$ cat src/rtl/coin_credit_if.sv
// Coin/credit handshake bundle between the coin front end,
// the credit FSM and the dispense FSM.
interface coin_credit_if;
    logic       coin_valid;
    logic [1:0] coin_value;
    logic       btn_a;
    logic       btn_b;
    logic       cancel;
    logic       listo;
    logic [3:0] total;
    logic [1:0] seleccion;
    logic       coin_reject;
    logic       refund_valid;
    logic [3:0] refund_amount;
    logic       busy;

    modport master (
        output coin_valid, coin_value, btn_a, btn_b, cancel, listo,
        input  total, seleccion, coin_reject, refund_valid,
        input  refund_amount, busy
    );

    modport slave (
        input  coin_valid, coin_value, btn_a, btn_b, cancel, listo,
        output total, seleccion, coin_reject, refund_valid,
        output refund_amount, busy
    );
endinterface

$ cat src/rtl/coin_credit_fsm.sv
// Credit accumulator and request latch feeding the dispense FSM.
// Handles cancel, overflow rejection and timeout refunds.
module coin_credit_fsm #(
    parameter int MAX_TOTAL      = 15,
    parameter int PRICE_A        = 5,
    parameter int PRICE_B        = 6,
    parameter int TIMEOUT_CYCLES = 1000
) (
    input logic          clk,
    input logic          rst,
    coin_credit_if.slave bus
);
    localparam int TW = $clog2(TIMEOUT_CYCLES + 1);
    localparam logic [TW-1:0] TLAST = TW'(TIMEOUT_CYCLES - 1);

    typedef enum logic [1:0] {IDLE, CREDIT, VEND, REFUND} state_t;

    state_t        st_q, st_d;
    logic [3:0]    total_q, total_d;
    logic [1:0]    sel_q, sel_d;
    logic          rej_q, rej_d;
    logic          rv_q, rv_d;
    logic [3:0]    ra_q, ra_d;
    logic          busy_q, busy_d;
    logic [TW-1:0] tmr_q, tmr_d, tmr_inc;

    logic [2:0] amt;
    logic       amt_ok;
    logic [4:0] sum;
    logic       fits;
    logic [1:0] req;
    logic       afford;
    logic       tmo;
    logic       to_ref;

    always_comb begin
        amt = 3'd0;
        unique case (bus.coin_value)
            2'b00: amt = 3'd1;
            2'b01: amt = 3'd2;
            2'b10: amt = 3'd5;
            2'b11: amt = 3'd0;
        endcase
        amt_ok = (amt != 3'd0);
        // 5-bit sum so an overflowing coin cannot wrap into range
        sum  = 5'(total_q) + 5'(amt);
        fits = (sum <= 5'(MAX_TOTAL));
    end

    always_comb begin
        req    = 2'b00;
        afford = 1'b0;
        if (bus.btn_a && !bus.btn_b) begin
            req    = 2'b01;
            afford = (total_q >= 4'(PRICE_A));
        end else if (bus.btn_b && !bus.btn_a) begin
            req    = 2'b10;
            afford = (total_q >= 4'(PRICE_B));
        end
    end

    assign tmr_inc = (tmr_q == '1) ? tmr_q : tmr_q + 1'b1;
    assign tmo     = (tmr_q == TLAST);

    always_comb begin
        st_d    = st_q;
        total_d = total_q;
        sel_d   = sel_q;
        rej_d   = 1'b0;
        rv_d    = 1'b0;
        ra_d    = 4'd0;
        tmr_d   = '0;
        to_ref  = 1'b0;
        unique case (st_q)
            IDLE: begin
                if (bus.coin_valid) begin
                    if (amt_ok) begin
                        st_d    = CREDIT;
                        total_d = 4'(amt);
                    end else begin
                        rej_d = 1'b1;
                    end
                end
            end
            CREDIT: begin
                tmr_d = tmr_inc;
                if (bus.cancel) begin
                    rej_d  = bus.coin_valid;
                    to_ref = 1'b1;
                end else if (bus.coin_valid && amt_ok && fits) begin
                    total_d = sum[3:0];
                    tmr_d   = '0;
                end else if (bus.coin_valid) begin
                    rej_d  = 1'b1;
                    to_ref = tmo;
                end else if (afford) begin
                    st_d  = VEND;
                    sel_d = req;
                    tmr_d = '0;
                end else begin
                    to_ref = tmo;
                end
            end
            VEND: begin
                tmr_d = tmr_inc;
                rej_d = bus.coin_valid;
                if (bus.listo) begin
                    st_d    = IDLE;
                    total_d = 4'd0;
                    sel_d   = 2'b00;
                    tmr_d   = '0;
                end else begin
                    to_ref = tmo;
                end
            end
            REFUND: begin
                rej_d   = bus.coin_valid;
                st_d    = IDLE;
                total_d = 4'd0;
                sel_d   = 2'b00;
            end
            default: st_d = IDLE;
        endcase
        // credit stays visible on total during the refund cycle
        if (to_ref) begin
            st_d  = REFUND;
            rv_d  = 1'b1;
            ra_d  = total_q;
            sel_d = 2'b00;
            tmr_d = '0;
        end
        busy_d = (st_d == VEND) || (st_d == REFUND);
    end

    always_ff @(posedge clk) begin
        if (rst) begin
            st_q    <= IDLE;
            total_q <= 4'd0;
            sel_q   <= 2'b00;
            rej_q   <= 1'b0;
            rv_q    <= 1'b0;
            ra_q    <= 4'd0;
            busy_q  <= 1'b0;
            tmr_q   <= '0;
        end else begin
            st_q    <= st_d;
            total_q <= total_d;
            sel_q   <= sel_d;
            rej_q   <= rej_d;
            rv_q    <= rv_d;
            ra_q    <= ra_d;
            busy_q  <= busy_d;
            tmr_q   <= tmr_d;
        end
    end

    assign bus.total         = total_q;
    assign bus.seleccion     = sel_q;
    assign bus.coin_reject   = rej_q;
    assign bus.refund_valid  = rv_q;
    assign bus.refund_amount = ra_q;
    assign bus.busy          = busy_q;
endmodule

$ cat src/flat_wrapper.sv
// flat-port wrapper written by rule: the top's interface ports become plain ports
module coin_credit_fsm_flat 
#(
    parameter int MAX_TOTAL      = 15,
    parameter int PRICE_A        = 5,
    parameter int PRICE_B        = 6,
    parameter int TIMEOUT_CYCLES = 1000
)
  (clk, rst, bus_coin_valid, bus_coin_value, bus_btn_a, bus_btn_b, bus_cancel, bus_listo, bus_total, bus_seleccion, bus_coin_reject, bus_refund_valid, bus_refund_amount, bus_busy);
  coin_credit_if bus_i ();
  input logic clk;
  input logic rst;
  input wire logic [$bits(bus_i.coin_valid)-1:0] bus_coin_valid;
  input wire logic [$bits(bus_i.coin_value)-1:0] bus_coin_value;
  input wire logic [$bits(bus_i.btn_a)-1:0] bus_btn_a;
  input wire logic [$bits(bus_i.btn_b)-1:0] bus_btn_b;
  input wire logic [$bits(bus_i.cancel)-1:0] bus_cancel;
  input wire logic [$bits(bus_i.listo)-1:0] bus_listo;
  output wire logic [$bits(bus_i.total)-1:0] bus_total;
  output wire logic [$bits(bus_i.seleccion)-1:0] bus_seleccion;
  output wire logic [$bits(bus_i.coin_reject)-1:0] bus_coin_reject;
  output wire logic [$bits(bus_i.refund_valid)-1:0] bus_refund_valid;
  output wire logic [$bits(bus_i.refund_amount)-1:0] bus_refund_amount;
  output wire logic [$bits(bus_i.busy)-1:0] bus_busy;
  assign bus_i.coin_valid = bus_coin_valid;
  assign bus_i.coin_value = bus_coin_value;
  assign bus_i.btn_a = bus_btn_a;
  assign bus_i.btn_b = bus_btn_b;
  assign bus_i.cancel = bus_cancel;
  assign bus_i.listo = bus_listo;
  assign bus_total = bus_i.total;
  assign bus_seleccion = bus_i.seleccion;
  assign bus_coin_reject = bus_i.coin_reject;
  assign bus_refund_valid = bus_i.refund_valid;
  assign bus_refund_amount = bus_i.refund_amount;
  assign bus_busy = bus_i.busy;
  coin_credit_fsm #(.MAX_TOTAL(MAX_TOTAL), .PRICE_A(PRICE_A), .PRICE_B(PRICE_B), .TIMEOUT_CYCLES(TIMEOUT_CYCLES)) u_core (.clk(clk), .rst(rst), .bus(bus_i));
endmodule
$ cat config.mk
export PLATFORM = asap7
export DESIGN_NAME = coin_credit_fsm_flat
export DESIGN_NICKNAME = d
export VERILOG_FILES = /design/src/rtl/coin_credit_if.sv /design/src/rtl/coin_credit_fsm.sv /design/src/flat_wrapper.sv
export SDC_FILE = /design/constraint.sdc
export NUM_CORES = 1
export LEC_CHECK = 0
export BUFFER_PORTS_ARGS = -buffer_cell BUFx3_ASAP7_75t_R
export CAP_MARGIN = 20
export CORE_AREA = 1 1 8.3 8.5
export CORNER = BC
export CTS_BUF_LIST = BUFx8_ASAP7_75t_R
export CTS_CLUSTER_SIZE = 24
export DETAILED_ROUTE_END_ITERATION = 8
export DIE_AREA = 0 0 9.3 9.5
export GPL_TIMING_DRIVEN = 1
export HOLD_SLACK_MARGIN = 12.0
export PLACE_DENSITY_LB_ADDON = 0.2
export SYNTH_ARGS = -nofsm -noshare
export SYNTH_HDL_FRONTEND = slang
export SYNTH_SLANG_ARGS = --single-unit
$ cat constraint.sdc
# times in ps, capacitances in fF
create_clock -name clk -period 265 [get_ports clk]
set_input_delay 26.5 -clock clk [delete_from_list [all_inputs] [get_ports clk]]
set_output_delay 26.5 -clock clk [all_outputs]
set_load 10 [all_outputs]
==> results.ini, run 1 <==
[clock_network]
cts-root-buf=BUFx8
insertion_delay_ps=35
clockBufferDepth=2
cts_tree=done
clkSinkCount=24
cts-buffers-inserted=3
htree_num_levels=1
ctsResizeCount=0
clkTransAtPathRegs_ps=12

[timing]
slew_violations=0
period_share_pct=83.3
fmax_ghz=4.53
rsz0062_at_grt=no
tightest_slew_ps=72.8
hold_viol=0
tns_ps=0
fin_crit_ps=221
hold_slack_ps=16.1
slew_headroom_pct=77.3
setup-violations-final=0
skew_ps=1.88

[detailed_routing]
drt_iter0_markers=15
ant_nets=0
routedWlPerCell_um=1.54
dr.pass1.iters=3
remaining_drc_errors=0
drt_wl_total_um=366
detailroute.via_count=1466
via_per_inst=6.16

[die]
die_y_um=9.50
die_area_um2=88.4
rows=27
io_pins=22
die_x_um=9.30
core_region_area_um2=52.8
start_util_pct=41.2

[global_route]
first_global_vias=1380
grt_use_m3_pct=10.5
grtUsageTotal_pct=5.52
m4_usage_pct=2.20
use_m2_pct=12.2
grt_overflow=0
grt_max_degree=20
top_usage_layer=M2
grt_pass1_wl_um=623

[worst_setup_path]
crit_top_cell=OA21x2
endpoint=u_core.tmr_q[0]$_SDFF_PP0_
r2r_end=u_core.tmr_q[0]$_SDFF_PP0_
cp-start-kind=register
crit_chain=OA21x2 -> OA31x2 -> NOR2x1 -> OR2x2 -> OA21x2 -> OA211x2
crit_start=u_core.bus.total[2]$_SDFFE_PP0P_
critPathCaptureType=register
slowest_delay_ps=61
timing.rr.start=u_core.bus.total[2]$_SDFFE_PP0P_
regToRegSetupSlack_ps=44
r2r_cells=6
crit_type=register to register
critPathSlowestCell=DFFHQNx1
cp_data_required_time_ps=299
cp.arrival_ps=255
cp_max_fo=19

[synth]
post_synth_num_cell_types=38
seq_area_frac_synth_pct=32.2
synth_ff_type=DFFHQNx1
syn_nets=175
synth_area_um2=21.7
netlist.top_cell.by_area=DFFHQNx1
avgSynthCellArea_um2=0.132
synth_top_area_share_pct=32.2
ys_seq_elements=24
async_flop_share_pct=0
netlist_instances=165
synth_warnings=1
netlist_top_cells_area=DFFHQNx1 32%, AO21x1 5.2%, NAND2x1 4.4%

[final_layout]
diodes=0
nets=196
area_delta_synth_final_pct=14.2
drive_gt1_share_pct=42.4
fin_area_um2=24.8

[power]
ir_worst_vdd_uv=3640
powerDensity_nw_per_um2=12600
p_leak_nw=15.8

[place]
port-buffer-count=21
place_area_um2=24.1
gp_congestion=0.539
hpwl_um=289

[min_path]
hold_path.class=input pin to register

[run_status]
status=completed

[flow_run]
drv_cap=0

[per-layer routing]
layer | wire length, µm | vias up
M2 | 145 | 786
M3 | 179 | 70
M7 | 0 | -
M4 | 32 | 10
M5 | 9 | 0
M1 | - | 600
M6 | 0 | 0
[worst max-delay path, delay by kind of cell (launching register included)]
kind,cells,cell delay [ps]
AOI/OAI and AO/OA,4,129
DFF,1,61
and+or+nand+nor,2,26
[per-stage QoR]
| step | utilization, % | total power, mW | instances | worst slack (ps) |
|---|---|---|---|---|
| final | 47.0 | 0.312 | 238 | 44.4 |
| after floorplan | - | 0.217 | 165 | 43.0 |
| after global routing | 47.0 | 0.322 | 238 | 37.5 |
| after global placement | 45.8 | 0.225 | 233 | 41.7 |
| after detailed placement | 45.8 | 0.225 | 233 | 39.5 |
| after CTS | 47.0 | 0.315 | 238 | 45.6 |
[state kept, by name, indices dropped and copies added (netlist names)]
name and count:
u_core.bus.busy 1, u_core.bus.coin_reject 1, u_core.bus.refund_amount 4, u_core.bus.refund_valid 1, u_core.bus.seleccion 2, u_core.bus.total 4
u_core.st_q 1, u_core.tmr_q 10
[worst min-delay path by stage]
stage	from	to	cells after the start
CTS	bus_coin_valid	u_core.bus.coin_reject$_SDFF_PP0_	3
floorplan	bus_coin_valid	u_core.bus.coin_reject$_SDFF_PP0_	1
global placement	bus_coin_valid	u_core.bus.coin_reject$_SDFF_PP0_	2
detailed placement	bus_coin_valid	u_core.bus.coin_reject$_SDFF_PP0_	2
global route	bus_coin_valid	u_core.bus.coin_reject$_SDFF_PP0_	3
finish	bus_coin_valid	u_core.bus.coin_reject$_SDFF_PP0_	3
[cell families (layout without fill, tap and decap cells)]
logic type	after synthesis	count (layout)	share of synthesized area, %
AND/OR/NAND/NOR	59	59	28.1
AO/OA/AOI/OAI	44	44	23.7
buffers and inverters	31	50	10.6
flip-flops	24	24	32.2
XOR/XNOR	6	6	4.43
adder cells (fa/ha/maj)	1	1	0.939
[cell usage after synthesis, drive strengths merged (3+ instances only)]
| master | number |
|---|---|
| OAI21 | 5 |
| OR4 | 5 |
| INV | 22 |
| NOR3 | 5 |
| AND2 | 6 |
| AND4 | 5 |
| OR3 | 6 |
| AO21 | 13 |
| DFFHQN | 24 |
| NOR2 | 4 |
| OR2 | 6 |
| OA21 | 7 |
| AOI21 | 5 |
| NAND2 | 11 |
| OA211 | 8 |
| XOR2 | 3 |
| BUF | 9 |
| AND3 | 10 |
| XNOR2 | 3 |
[final cells by class]
type,count,area [µm²]
clock buffers,3,0.525
fillers,263,27.9
inverters,22,1.12
multi-input cells,110,12.4
flip-flops and latches,24,7.00
well taps,54,1.57
repair buffers,25,2.16
[timing repair]
action                                 4_1_cts  5_1_grt
endpoints found under the hold margin        4        0
hold buffers                                 2        0
setup buffers                                0        0
[report_power, final]
part | switching, mW | internal, mW
Combinational | 0.0407 | 0.0309
Clock | 0.0396 | 0.0516
Sequential | 0.00744 | 0.142
Total | 0.0877 | 0.225
[layout by cell type, fill, tap and decap left out, types with 2 or more instances in the layout]
master	synthesis	routed
AND3x2	3	3
AND3x1	7	7
OAI21x1	5	5
BUFx8	0	3
AOI21x1	5	5
OA211x2	8	8
XNOR2x2	3	3
OR3x2	4	4
BUFx3	0	23
XOR2x2	3	3
NAND2x1	11	11
OR2x2	4	4
AND4x1	4	4
INVx3	2	2
NOR2x1	4	4
OA21x2	7	7
DFFHQNx1	24	24
OR4x1	4	4
BUFx2	1	2
AND2x2	6	6
INVx1	19	19
OR2x4	2	2
AO21x1	13	13
NOR3x1	4	4
(Power assumes the default switching activity.)
==> run 2: changes to the inputs <==
==> constraint.sdc (replaced) <==
# times in ps, capacitances in fF
create_clock -name clk -period 210 [get_ports clk]
set_input_delay 21 -clock clk [delete_from_list [all_inputs] [get_ports clk]]
set_output_delay 21 -clock clk [all_outputs]
set_load 10 [all_outputs]
==> results.ini, run 2 (synthesis results as in run 1) <==
[timing]
setup-violations-final=0
slew_violations=0
slew_headroom_pct=87.3
tns_ps=0
rsz0062_at_grt=no
fin_ws_ps=9.59
fin_crit_ps=200
tightest_slew_ps=40.7
fmax_ghz=4.99
period_share_pct=95.4
hold_slack_ps=13.3
hold_viol=0
skew_ps=1.57

[clock_network]
cts_tree=done
clkSinkCount=24
clkTransAtPathRegs_ps=13
cts-buffers-inserted=3
clockBufferDepth=2
htree_num_levels=1
insertion_delay_ps=35
cts-root-buf=BUFx8

[power]
powerDensity_nw_per_um2=16100
pwr-share-seq_pct=42.9
p_int_uw=314
p_total_uw=433
power_frac_comb_pct=24.3
ir_worst_vdd_uv=3680
p_leak_nw=18.9
p_switching_uw=119
clkPwrFrac_pct=32.7
switching_share_pct=27.5

[final_layout]
fin_area_um2=27.0
diodes=0
most-common-layout-cells=41 x BUFx3, 23 x DFFHQNx1, 18 x INVx1
area_delta_synth_final_pct=24.0
drive_gt1_share_pct=49.5
layout_commonest_cell=BUFx3
nets=217
largest_register_ffs=10
fillers=272
regMostFlops=u_core.tmr_q

[worst_setup_path]
cp_data_required_time_ps=233
r2r_end=u_core.bus.total[3]$_SDFFE_PP0P_
critPathCaptureType=register
slowest_delay_ps=47
regToRegSetupSlack_ps=10
cp-start-kind=register
crit_chain=BUFx3 -> INVx2 -> OAI21x1 -> OR2x4 -> FAx1 -> AND4x2 -> XNOR2x2 -> AOI211x1
critPathSlowestCell=DFFHQNx1
crit_type=register to register
timing.rr.start=u_core.bus.total[0]$_SDFFE_PP0P_
cp_max_fo=4
r2r_cells=8
cp.arrival_ps=224

[global_route]
first_global_vias=1448
grt_pass1_wl_um=637
use_m2_pct=11.8
top_usage_layer=M2
grt_overflow=0
grt_max_degree=15
grtUsageTotal_pct=5.61
grt_use_m3_pct=11.5
m4_usage_pct=2.20

[detailed_routing]
drt_iter0_markers=12
detailroute.via_count=1552
routedWlPerCell_um=1.48
dr.pass1.iters=3
ant_nets=0
drt_wl_total_um=386
m3_length_um=193
wl_m4_um=33
via_per_inst=5.97
remaining_drc_errors=0
drt-m2-wl_um=151

[die]
start_util_pct=41.2
io_pins=22
die_area_um2=88.4
core_region_area_um2=52.8
rows=27
die_x_um=9.30
die_y_um=9.50

[place]
hpwl_um=309
port-buffer-count=21
place_worst_setup_slack_ps=-9.75
place_area_um2=25.5
gp_congestion=0.549

[min_path]
hold_path_depth=3
hold-path-endpoint=u_core.st_q[0]$_SDFF_PP0_
hold_path.class=input pin to register
worstHoldStart=rst

[run_status]
status=completed

[flow_run]
drv_cap=0

run 2: changes by cell type in the layout (fill, tap and decap cells not counted):
cell | previous run | this run
INVx1 | 19 | 18
INVx2 | 0 | 1
BUFx2 | 2 | 3
BUFx3 | 23 | 41
DFFHQNx1 | 24 | 23
BUFx6f | 0 | 2
BUFx8 | 3 | 4
DFFHQNx2 | 0 | 1
run 2: worst max path at each step:
stage | startpoint | cells past startpoint | endpoint | slack (ps)
6_report | u_core.bus.total[0]$_SDFFE_PP0P_ | 8 | u_core.bus.total[3]$_SDFFE_PP0P_ | 10
3_5_place_dp | u_core.bus.total[1]$_SDFFE_PP0P_ | 6 | u_core.tmr_q[7]$_SDFF_PP0_ | -10
3_3_place_gp | u_core.bus.total[1]$_SDFFE_PP0P_ | 6 | u_core.tmr_q[7]$_SDFF_PP0_ | -3
2_1_floorplan | u_core.bus.total[0]$_SDFFE_PP0P_ | 8 | u_core.tmr_q[6]$_SDFF_PP0_ | -2
5_1_grt | u_core.bus.total[0]$_SDFFE_PP0P_ | 8 | u_core.bus.total[3]$_SDFFE_PP0P_ | 3
4_1_cts | u_core.tmr_q[3]$_SDFF_PP0_ | 7 | u_core.bus.refund_amount[3]$_SDFF_PP0_ | 5
run 2: cell type report:
| cell class | count | area, µm² | share of cell area [%] |
|---|---|---|---|
| clock buffer | 4 | 0.700 | 2.60 |
| inverter | 22 | 1.14 | 4.22 |
| sequential | 24 | 7.01 | 26.0 |
| multi-input combinational | 110 | 12.4 | 46.1 |
| tap | 54 | 1.57 | 5.84 |
| timing repair buffer | 46 | 4.10 | 15.2 |
run 2: power by group through the flow:
stage / registers (mW) / logic (mW) / clock network [mW]
after floorplan: 0.189 / 0.0845 / 0
after global placement: 0.191 / 0.100 / 0
after detailed placement: 0.191 / 0.101 / 0
after CTS: 0.186 / 0.104 / 0.142
after global routing: 0.186 / 0.109 / 0.146
final: 0.186 / 0.105 / 0.142
run 2: worst max-delay path: cells and delay by family, from the launching register on:
family | cells | cell delay, ps
AND/OR/NAND/NOR | 2 | 55
AO/OA/AOI/OAI | 2 | 19
flip-flops | 1 | 47
XOR/XNOR | 1 | 25
adder cells (fa/ha/maj) | 1 | 16
buffers and inverters | 2 | 27
run 2: layer usage:
layer  part of all wire [%]  up-vias
M7                        0        -
M4                      8.5        8
M5                      2.1        0
M1                        -      643
M2                       39      839
M3                       50       62
M6                        0        0
run 2: stage by stage:
step / instances / util [%]
2_1_floorplan: 165 / -
3_3_place_gp: 248 / 48.3
3_5_place_dp: 248 / 48.3
4_1_cts: 257 / 50.5
5_1_grt: 260 / 51.1
6_report: 260 / 51.1
run 2: timing repair:
item                                   CTS  global route
setup buffers                            2             3
gates resized for setup                  0             1
hold buffers                             3             0
setup endpoints to repair                4             4
endpoints found under the hold margin    9             0
pin swaps                                1             0
==> run 3: changes to the inputs <==
--- a/config.mk
+++ b/config.mk
@@ -15,7 +15,7 @@
 export DIE_AREA = 0 0 9.3 9.5
 export GPL_TIMING_DRIVEN = 1
 export HOLD_SLACK_MARGIN = 12.0
-export PLACE_DENSITY_LB_ADDON = 0.2
+export PLACE_DENSITY_LB_ADDON = 0.08
 export SYNTH_ARGS = -nofsm -noshare
 export SYNTH_HDL_FRONTEND = slang
 export SYNTH_SLANG_ARGS = --single-unit
==> results.ini, run 3 (synthesis results as in run 1) <==
[detailed_routing]
ant_nets=0
dr.pass1.iters=3
via_per_inst=5.98
routedWlPerCell_um=1.51
drt_iter0_markers=19
drt_wl_total_um=387
detailroute.via_count=1530
remaining_drc_errors=0

[power]
powerDensity_nw_per_um2=15400
p_leak_nw=18.3
ir_worst_vdd_uv=4440
p_total_uw=409

[timing]
slew_violations=0
period_share_pct=96.1
fmax_ghz=4.95
fin_crit_ps=202
slew_headroom_pct=84.4
tightest_slew_ps=49.9
setup-violations-final=0
skew_ps=1.35
hold_slack_ps=16.3
rsz0062_at_grt=no
hold_viol=0

[worst_setup_path]
critPathCaptureType=register
r2r_cells=8
cp-start-kind=register
cp_max_fo=5
r2r_end=u_core.bus.total[3]$_SDFFE_PP0P_
regToRegSetupSlack_ps=8
cp_data_required_time_ps=233
timing.rr.start=u_core.bus.total[0]$_SDFFE_PP0P_
cp.arrival_ps=225
crit_type=register to register

[die]
start_util_pct=41.2
die_x_um=9.30
core_region_area_um2=52.8
die_area_um2=88.4
die_y_um=9.50
rows=27
io_pins=22

[final_layout]
stdcell_count=256
regMostFlops=u_core.tmr_q
nets=214
largest_register_ffs=10
utilization_pct=50.3
fin_area_um2=26.5
area_delta_synth_final_pct=22.0
most-common-layout-cells=38 x BUFx3, 23 x DFFHQNx1, 18 x INVx1
layout_commonest_cell=BUFx3
diodes=0
drive_gt1_share_pct=48.5

[place]
place_area_um2=25.4
port-buffer-count=21
gp_congestion=0.517
hpwl_um=317
dpl.cell_count=246

[clock_network]
clockBufferDepth=2
cts-root-buf=BUFx8
htree_num_levels=1
cts-buffers-inserted=3
cts_tree=done
clkSinkCount=24
clkTransAtPathRegs_ps=13
insertion_delay_ps=34

[global_route]
first_global_vias=1545
grt_overflow=0
grtUsageTotal_pct=5.65
grt_max_degree=14
grt_pass1_wl_um=645

[min_path]
hold-path-endpoint=u_core.st_q[0]$_SDFF_PP0_
worstHoldStart=rst
hold_path_depth=3
hold_path.class=input pin to register

[flow_run]
drv_cap=0

[run_status]
status=completed

[run 3: worst max-delay path, cell delays in order, from the launching register on]
cell and delay [ps]:
DFFHQNx2 48, BUFx3 19, INVx2 7, OAI21x1 9
OR2x4 26, FAx1 17, AND4x2 29, XNOR2x2 25
AOI211x1 10
[run 3: how the worst max path moves through the flow]
stage                                     start                                to  slack [ps]  cells after the start
2_1_floorplan  u_core.bus.total[0]$_SDFFE_PP0P_        u_core.tmr_q[6]$_SDFF_PP0_          -2                      8
4_1_cts        u_core.bus.total[0]$_SDFFE_PP0P_  u_core.bus.total[3]$_SDFFE_PP0P_           3                      8
5_1_grt        u_core.bus.total[0]$_SDFFE_PP0P_  u_core.bus.total[3]$_SDFFE_PP0P_           2                      8
3_3_place_gp   u_core.bus.total[0]$_SDFFE_PP0P_        u_core.tmr_q[1]$_SDFF_PP0_          -6                      6
6_report       u_core.bus.total[0]$_SDFFE_PP0P_  u_core.bus.total[3]$_SDFFE_PP0P_           8                      8
3_5_place_dp   u_core.bus.total[0]$_SDFFE_PP0P_        u_core.tmr_q[5]$_SDFF_PP0_         -10                      6
[run 3: what timing repair did]
item	CTS	global route
cloned	0	0
setup buffers	2	2
gates resized for setup	0	1
pin swaps	1	0
hold buffers	3	0
endpoints found under the setup margin	4	1
hold endpoints to repair	9	0
[run 3: final cells by class]
cell class | count | area (µm²)
clock buffer | 3 | 0.525
fill | 309 | 26.2
inverter | 22 | 1.14
multi-input combinational | 110 | 12.4
sequential | 24 | 7.01
tap | 54 | 1.57
timing repair buffer | 43 | 3.83
[run 3: power breakdown]
part / leakage [nW] / internal [mW] / switching, mW
clock network: 0.457 / 0.0651 / 0.0525
registers: 3.98 / 0.180 / 0.00552
logic: 13.8 / 0.0484 / 0.0579
[run 3: per-stage QoR]
| stage | setup TNS, ps | worst slack, ps |
|---|---|---|
| 3_3_place_gp | -20.6 | -5.73 |
| 4_1_cts | 0 | 3.03 |
| 3_5_place_dp | -36.7 | -9.94 |
| 5_1_grt | 0 | 1.90 |
| 2_1_floorplan | -7.77 | -2.25 |
| 6_report | 0 | 8.09 |
[run 3: metal layers]
metal	wire [µm]	up-vias	GRT usage, %
M3	195	62	11.9
M4	25	15	1.56
M1	-	636	-
M7	0	-	0
M2	153	817	12.0
M5	13	0	1.81
M6	0	0	0
